`src/rtl/stack_control_unit_pkg.sv`:
```
// Shared definitions for the stack-processor microsequencer: state codes,
// opcode values and the increment/address/data select encodings.
package stack_control_unit_pkg;

    localparam int unsigned OP_W    = 6;
    localparam int unsigned STATE_W = 8;

    typedef enum logic [STATE_W-1:0] {
        ST_FETCH  = 8'h00,
        ST_DECODE = 8'h01,
        ST_DEC1   = 8'h02,
        ST_RD_R1  = 8'h03,
        ST_DEC2   = 8'h04,
        ST_RD_R2  = 8'h05,
        ST_PUSH   = 8'h06,
        ST_IMM    = 8'h07,
        ST_DROP   = 8'h08,
        ST_SETSP  = 8'h09,
        ST_JMP    = 8'h0A,
        ST_HALT   = 8'h0B
    } state_t;

    typedef enum logic [1:0] {
        INC_P1 = 2'b00,
        INC_P2 = 2'b01,
        INC_M2 = 2'b10,
        INC_M1 = 2'b11
    } incc_t;

    typedef enum logic [1:0] {
        AS_PC   = 2'b00,
        AS_SR   = 2'b01,
        AS_R1   = 2'b10,
        AS_ZERO = 2'b11
    } addr_sel_t;

    typedef enum logic [1:0] {
        DS_ALU = 2'b00,
        DS_R1  = 2'b01,
        DS_R2  = 2'b10,
        DS_PC  = 2'b11
    } data_sel_t;

    localparam logic [OP_W-1:0] OP_PUSHI = 6'h10;
    localparam logic [OP_W-1:0] OP_DROP  = 6'h11;
    localparam logic [OP_W-1:0] OP_SETSP = 6'h12;
    localparam logic [OP_W-1:0] OP_JMP   = 6'h20;
    localparam logic [OP_W-1:0] OP_NOP   = 6'h30;
    localparam logic [OP_W-1:0] OP_HALT  = 6'h3F;

    // Opcodes 6'h00-0F are two-operand ALU instructions.
    function automatic logic is_alu_op(input logic [OP_W-1:0] op);
        return (op[5:4] == 2'b00);
    endfunction

endpackage

```
`src/rtl/stack_control_unit.sv`:
```
// Microsequencer for the 16-bit stack processor: opcode fetch/decode FSM,
// Mealy datapath strobes and the memory ready handshake.
module stack_control_unit
    import stack_control_unit_pkg::*;
#(
    parameter int unsigned ADDR_W = 16
) (
    input  logic              clk,
    input  logic              rst_n,
    input  logic [OP_W-1:0]   opcode,
    input  logic              memory_ready,
    output logic              cmd_w,
    output logic              R1_w,
    output logic              R2_w,
    output logic              SR_w,
    output logic              PC_w,
    output logic              SR_inc,
    output logic              PC_inc,
    output logic [1:0]        SR_incc,
    output logic [1:0]        PC_incc,
    output logic [3:0]        ALU_func,
    output logic [1:0]        addr_sel,
    output logic [1:0]        data_sel,
    output logic              memory_w,
    output logic              error,
    output logic [ADDR_W-1:0] addr
);

    state_t          r_state;
    logic [OP_W-1:0] r_op;
    logic            r_error;
    logic            w_alu_op;

    assign w_alu_op = is_alu_op(r_op);

    // Sequencer: opcode is captured in DECODE so later input changes are ignored.
    always_ff @(posedge clk or negedge rst_n) begin
        if (!rst_n) begin
            r_state <= ST_FETCH;
            r_op    <= '0;
            r_error <= 1'b0;
        end else begin
            case (r_state)
                ST_FETCH:  if (memory_ready) r_state <= ST_DECODE;
                ST_DECODE: begin
                    r_op <= opcode;
                    if (is_alu_op(opcode)) begin
                        r_state <= ST_DEC1;
                    end else begin
                        case (opcode)
                            OP_PUSHI: r_state <= ST_IMM;
                            OP_DROP:  r_state <= ST_DROP;
                            OP_SETSP: r_state <= ST_DEC1;
                            OP_JMP:   r_state <= ST_DEC1;
                            OP_NOP:   r_state <= ST_FETCH;
                            OP_HALT:  r_state <= ST_HALT;
                            default: begin
                                r_error <= 1'b1;
                                r_state <= ST_HALT;
                            end
                        endcase
                    end
                end
                ST_DEC1:   r_state <= ST_RD_R1;
                ST_RD_R1: begin
                    if (memory_ready) begin
                        case (r_op)
                            OP_SETSP: r_state <= ST_SETSP;
                            OP_JMP:   r_state <= ST_JMP;
                            default:  r_state <= ST_DEC2;
                        endcase
                    end
                end
                ST_DEC2:   r_state <= ST_RD_R2;
                ST_RD_R2:  if (memory_ready) r_state <= ST_PUSH;
                ST_IMM:    if (memory_ready) r_state <= ST_PUSH;
                ST_PUSH:   if (memory_ready) r_state <= ST_FETCH;
                ST_DROP:   r_state <= ST_FETCH;
                ST_SETSP:  r_state <= ST_FETCH;
                ST_JMP:    r_state <= ST_FETCH;
                ST_HALT:   r_state <= ST_HALT;
                default:   r_state <= ST_FETCH;
            endcase
        end
    end

    // Output decode: wait-state completion strobes follow memory_ready; reset forces all low.
    always_comb begin
        cmd_w    = 1'b0;
        R1_w     = 1'b0;
        R2_w     = 1'b0;
        SR_w     = 1'b0;
        PC_w     = 1'b0;
        SR_inc   = 1'b0;
        PC_inc   = 1'b0;
        SR_incc  = 2'b00;
        PC_incc  = 2'b00;
        ALU_func = 4'h0;
        addr_sel = 2'b00;
        data_sel = 2'b00;
        memory_w = 1'b0;
        if (rst_n) begin
            case (r_state)
                ST_FETCH: begin
                    addr_sel = AS_PC;
                    cmd_w    = memory_ready;
                    PC_inc   = memory_ready;
                    PC_incc  = INC_P1;
                end
                ST_DEC1, ST_DEC2, ST_DROP: begin
                    SR_inc  = 1'b1;
                    SR_incc = INC_M1;
                end
                ST_RD_R1: begin
                    addr_sel = AS_SR;
                    R1_w     = memory_ready;
                end
                ST_RD_R2: begin
                    addr_sel = AS_SR;
                    R2_w     = memory_ready;
                end
                ST_IMM: begin
                    addr_sel = AS_PC;
                    R1_w     = memory_ready;
                    PC_inc   = memory_ready;
                    PC_incc  = INC_P1;
                end
                ST_PUSH: begin
                    addr_sel = AS_SR;
                    memory_w = 1'b1;
                    data_sel = w_alu_op ? DS_ALU : DS_R1;
                    ALU_func = w_alu_op ? r_op[3:0] : 4'h0;
                    SR_inc   = memory_ready;
                    SR_incc  = INC_P1;
                end
                ST_SETSP: SR_w = 1'b1;
                ST_JMP:   PC_w = 1'b1;
                default: ;
            endcase
        end
    end

    assign error = r_error;
    assign addr  = ADDR_W'({2'b00, r_op, r_state});

endmodule

```
`config.mk`:
```
export PLATFORM = asap7
export DESIGN_NAME = stack_control_unit
export DESIGN_NICKNAME = d
export VERILOG_FILES = /design/src/rtl/stack_control_unit_pkg.sv /design/src/rtl/stack_control_unit.sv
export SDC_FILE = /design/constraint.sdc
export NUM_CORES = 1
export LEC_CHECK = 0
export BUFFER_PORTS_ARGS = -buffer_cell BUFx3_ASAP7_75t_R
export CORE_ASPECT_RATIO = 2
export CORE_MARGIN = 1
export CORE_UTILIZATION = 25
export CORNER = WC
export CTS_BUF_LIST = BUFx2_ASAP7_75t_R BUFx4_ASAP7_75t_R BUFx8_ASAP7_75t_R
export DETAILED_ROUTE_END_ITERATION = 10
export PLACE_DENSITY = 0.51
export SLEW_MARGIN = 10
export SYNTH_ARGS = -nofsm -noshare
export SYNTH_HDL_FRONTEND = slang
export SYNTH_SLANG_ARGS = --single-unit
```
`constraint.sdc`:
```
# times in ps, capacitances in fF
create_clock -name clk -period 430 [get_ports clk]
set_clock_uncertainty 10 [all_clocks]
set_input_delay 64.5 -clock clk [delete_from_list [all_inputs] [get_ports clk]]
set_output_delay 64.5 -clock clk [all_outputs]
set_load 10 [all_outputs]
```
==> impl_metrics.toml <==
[layout]
finalNetCount = 205
final_util = 0.387
mostFrequentLayoutCell = "BUFx3"
num_antenna_cells = 0
drive_above_1_share = 0.472
layoutNonFillerInstCount = 277
top_library_cells_by_usage_in_the_layout_fill_and_taps_aside = "BUFx3 (22), BUFx6f (15), INVx1 (14)"
filler_cell_count = 335
synthToLayoutAreaGrowth_pct = 48.8

[detailed_routing]
finalWirelength_um = 425
m2_length_um = 124
drc = 0
detailroute.via_count = 1388
detail_route.iter0.violations = 23
m4RoutedLength_um = 31
drtPass1Iterations = 2
routedWlPerCell_um = 1.53
via_per_inst = 5.01
drt_antenna_net_count = 0
m3_length_um = 246

[pwr]
peak_supply_drop_mv = 5.84
p_sw_frac = 0.525
power.switching_uw = 178
combinational_cell_fraction_of_total_power = 0.793
power.share.sequential = 0.153
power_density_nw_per_um2 = 14100
p_leak_uw = 0.299
cell_internal_pwr_uw = 161
pwr-share-clk = 0.054

[critical_path]
timing.critical_path.arrival_ps = 386
critical_path_peak_fanout = 8
element_type_at_the_critical_path_start = "flip-flop"
critical_path_class = "reg -> out"
critPathRequiredTime_ps = 356
worst_setup_path_end_kind = "output pin"

[floorplan]
core_area_um2 = 62.2
die_width_um = 7.69
floorplan.initialDensity = 0.260
site_rows = 41
die-area_um2 = 103
chipHeight_um = 13.4
io_pins = 46

[sta]
drv_slew = 0
hold_ws_ps = 18.1
setup_viol = 9
final_worst_path_period_need_ps = 460
worst_pin_slew_ps = 108
relSlewSlack = 0.663
setup_ws_ps = -30.1
grt_setup_unrepaired = "true"
fmax_ghz = 2.17
final_hold_violation_count = 0
final_min_period_over_clock_period = 1.07

[clock_network]
numCtsBuffers = 3
numClockSinks = 11
clock_tree_from_tritoncts = "built"
worst_skew_pair_latency_ps = 69
cts.reportedPaths.clkPinSlew_ps = 25
cts_htree_levels = 1
clockBufferDepth = 2
ctsRootBufferMaster = "BUFx4"

[synth]
ys.warnings.count = 1
synth_top_area_cell = "DFFASRHQNx1"
synthesis.area_per_instance_um2 = 0.119
synth_seq_area_share = 0.258
syn_area_um2 = 16.2
synthCells = 136
synth_top_area_share = 0.258
synth.ff_latch_count = 11
yosys.cell_types.count = 35
synth.area.top_cells = "DFFASRHQNx1 (26%), AO21x1 (6.5%), NOR2x1 (6.5%), BUFx2 (6.3%), AND4x1 (4.4%)"

[placement]
dpl.cell_count = 262
detailedPlace.worstSlack_ps = 34.3
place_hpwl_um = 341
numPortBuffers = 35
routabilityCongestion = 0.504

[global_route]
number_of_global_route_vias_before_repair = 1348
gr-total-overflow = 0
grt_start_max_net_pins = 13
gr-usage-all-layers = 0.0511
grt_pass1_wl_um = 662

[run]
maxCapViolCount = 0

[worst_hold_path]
hold_wc_path_type = "in -> reg"

[run_status]
run_status = "finished, violations left"
failing_checks = "setup timing"
-- registers in the layout, summed over array words and instances (netlist names) --
signal / flops
r_state: 4
error: 1
r_op: 6
-- worst max-delay path: stages (launching register included) --
cell and delay, ps:
DFFASRHQNx1 110, BUFx6f 45, INVx3 12, BUFx2 42
AND2x2 40, AO21x2 33, BUFx6f 33
-- metrics by stage --
step / TNS (ps) / area (um^2) / power, uW
after detailed placement: 0 / 21.7 / 296
final: -170 / 24.1 / 340
after floorplan: -21.2 / 17.1 / 253
after CTS: -201 / 23.7 / 338
after global placement: 0 / 21.7 / 296
after global routing: -330 / 24.1 / 352
-- logic make-up after synthesis --
group           after synthesis  synth area share
buf+inv                      38             0.157
fa+ha+maj                     1           0.00812
xor+xnor                      3            0.0316
simple gates                 52             0.319
flops                        11             0.258
compound gates               29             0.221
other cells                   2           0.00541
-- synthesized netlist by cell type --
master / instances
XOR2x2: 1
NOR3x1: 1
TIEHIx1: 1
DFFASRHQNx1: 11
OR3x1: 4
XNOR2x1: 1
NOR2x1: 12
AOI21x1: 1
XOR2x1: 1
MAJx2: 1
AO21x1: 12
BUFx3: 4
OR4x1: 5
BUFx6f: 2
INVx2: 3
TIELOx1: 1
AND3x1: 8
AO31x2: 2
NAND3x2: 1
BUFx2: 14
AND4x2: 1
INVx1: 14
OA31x2: 3
NAND3x1: 1
INVx4: 1
NAND2x1: 3
AO222x2: 1
AO32x1: 2
AND2x2: 3
AND4x1: 7
OA21x2: 6
AND5x1: 2
OR2x2: 4
OA211x2: 1
AO33x2: 1
-- metal layers --
metal / vias up / global-route usage / share of wire
M1: 554 / - / -
M2: 739 / 0.0844 / 0.29
M3: 74 / 0.119 / 0.58
M4: 21 / 0.0162 / 0.073
M5: 0 / 0.0248 / 0.052
M6: 0 / 0 / 0
M7: - / 0 / 0
-- worst paths after layout --
| check | end | cells past startpoint | slack [ps] | from |
|---|---|---|---|---|
| worst max-delay path | PC_inc | 6 | -30 | r_state[1] |
| worst min-delay path | r_op[3] | 2 | 18 | opcode[3] |
| worst max register to register | r_state[1] | 6 | 46 | r_state[0] |
| worst min register to register | error | 2 | 90 | error |
| max in group asynchronous | r_state[3] | 3 | 366 | rst_n |
| min in group asynchronous | r_op[4] | 3 | 25 | rst_n |
-- power by group through the flow --
stage	clock [uW]	combinational (uW)	sequential (uW)
after floorplan	0	197	55.8
after global placement	0	242	53.6
after detailed placement	0	242	53.7
after CTS	19.0	266	52.2
after global routing	19.8	279	53.1
final	18.3	269	52.1
-- layout make-up --
cell class | instances | area [um^2] | area share
Inverter | 18 | 0.933 | 0.0388
Timing Repair Buffer | 56 | 5.76 | 0.239
Sequential cell | 11 | 4.17 | 0.173
Tap cell | 82 | 2.39 | 0.0994
Multi-Input combinational cell | 85 | 9.52 | 0.396
Tie cell | 21 | 0.919 | 0.0382
Clock inverter | 1 | 0.0583 | 0.00242
Clock buffer | 3 | 0.306 | 0.0127
-- repair_timing --
action | 4_1_cts | 5_1_grt
setup endpoints to repair | 15 | 14
pin swaps | 4 | 0
hold buffers | 1 | 1
endpoints found under the hold margin | 5 | 5
setup buffers | 8 | 1
cloned | 1 | 0
gates resized for setup | 32 | 5
Power figures use the tool's default switching activity.
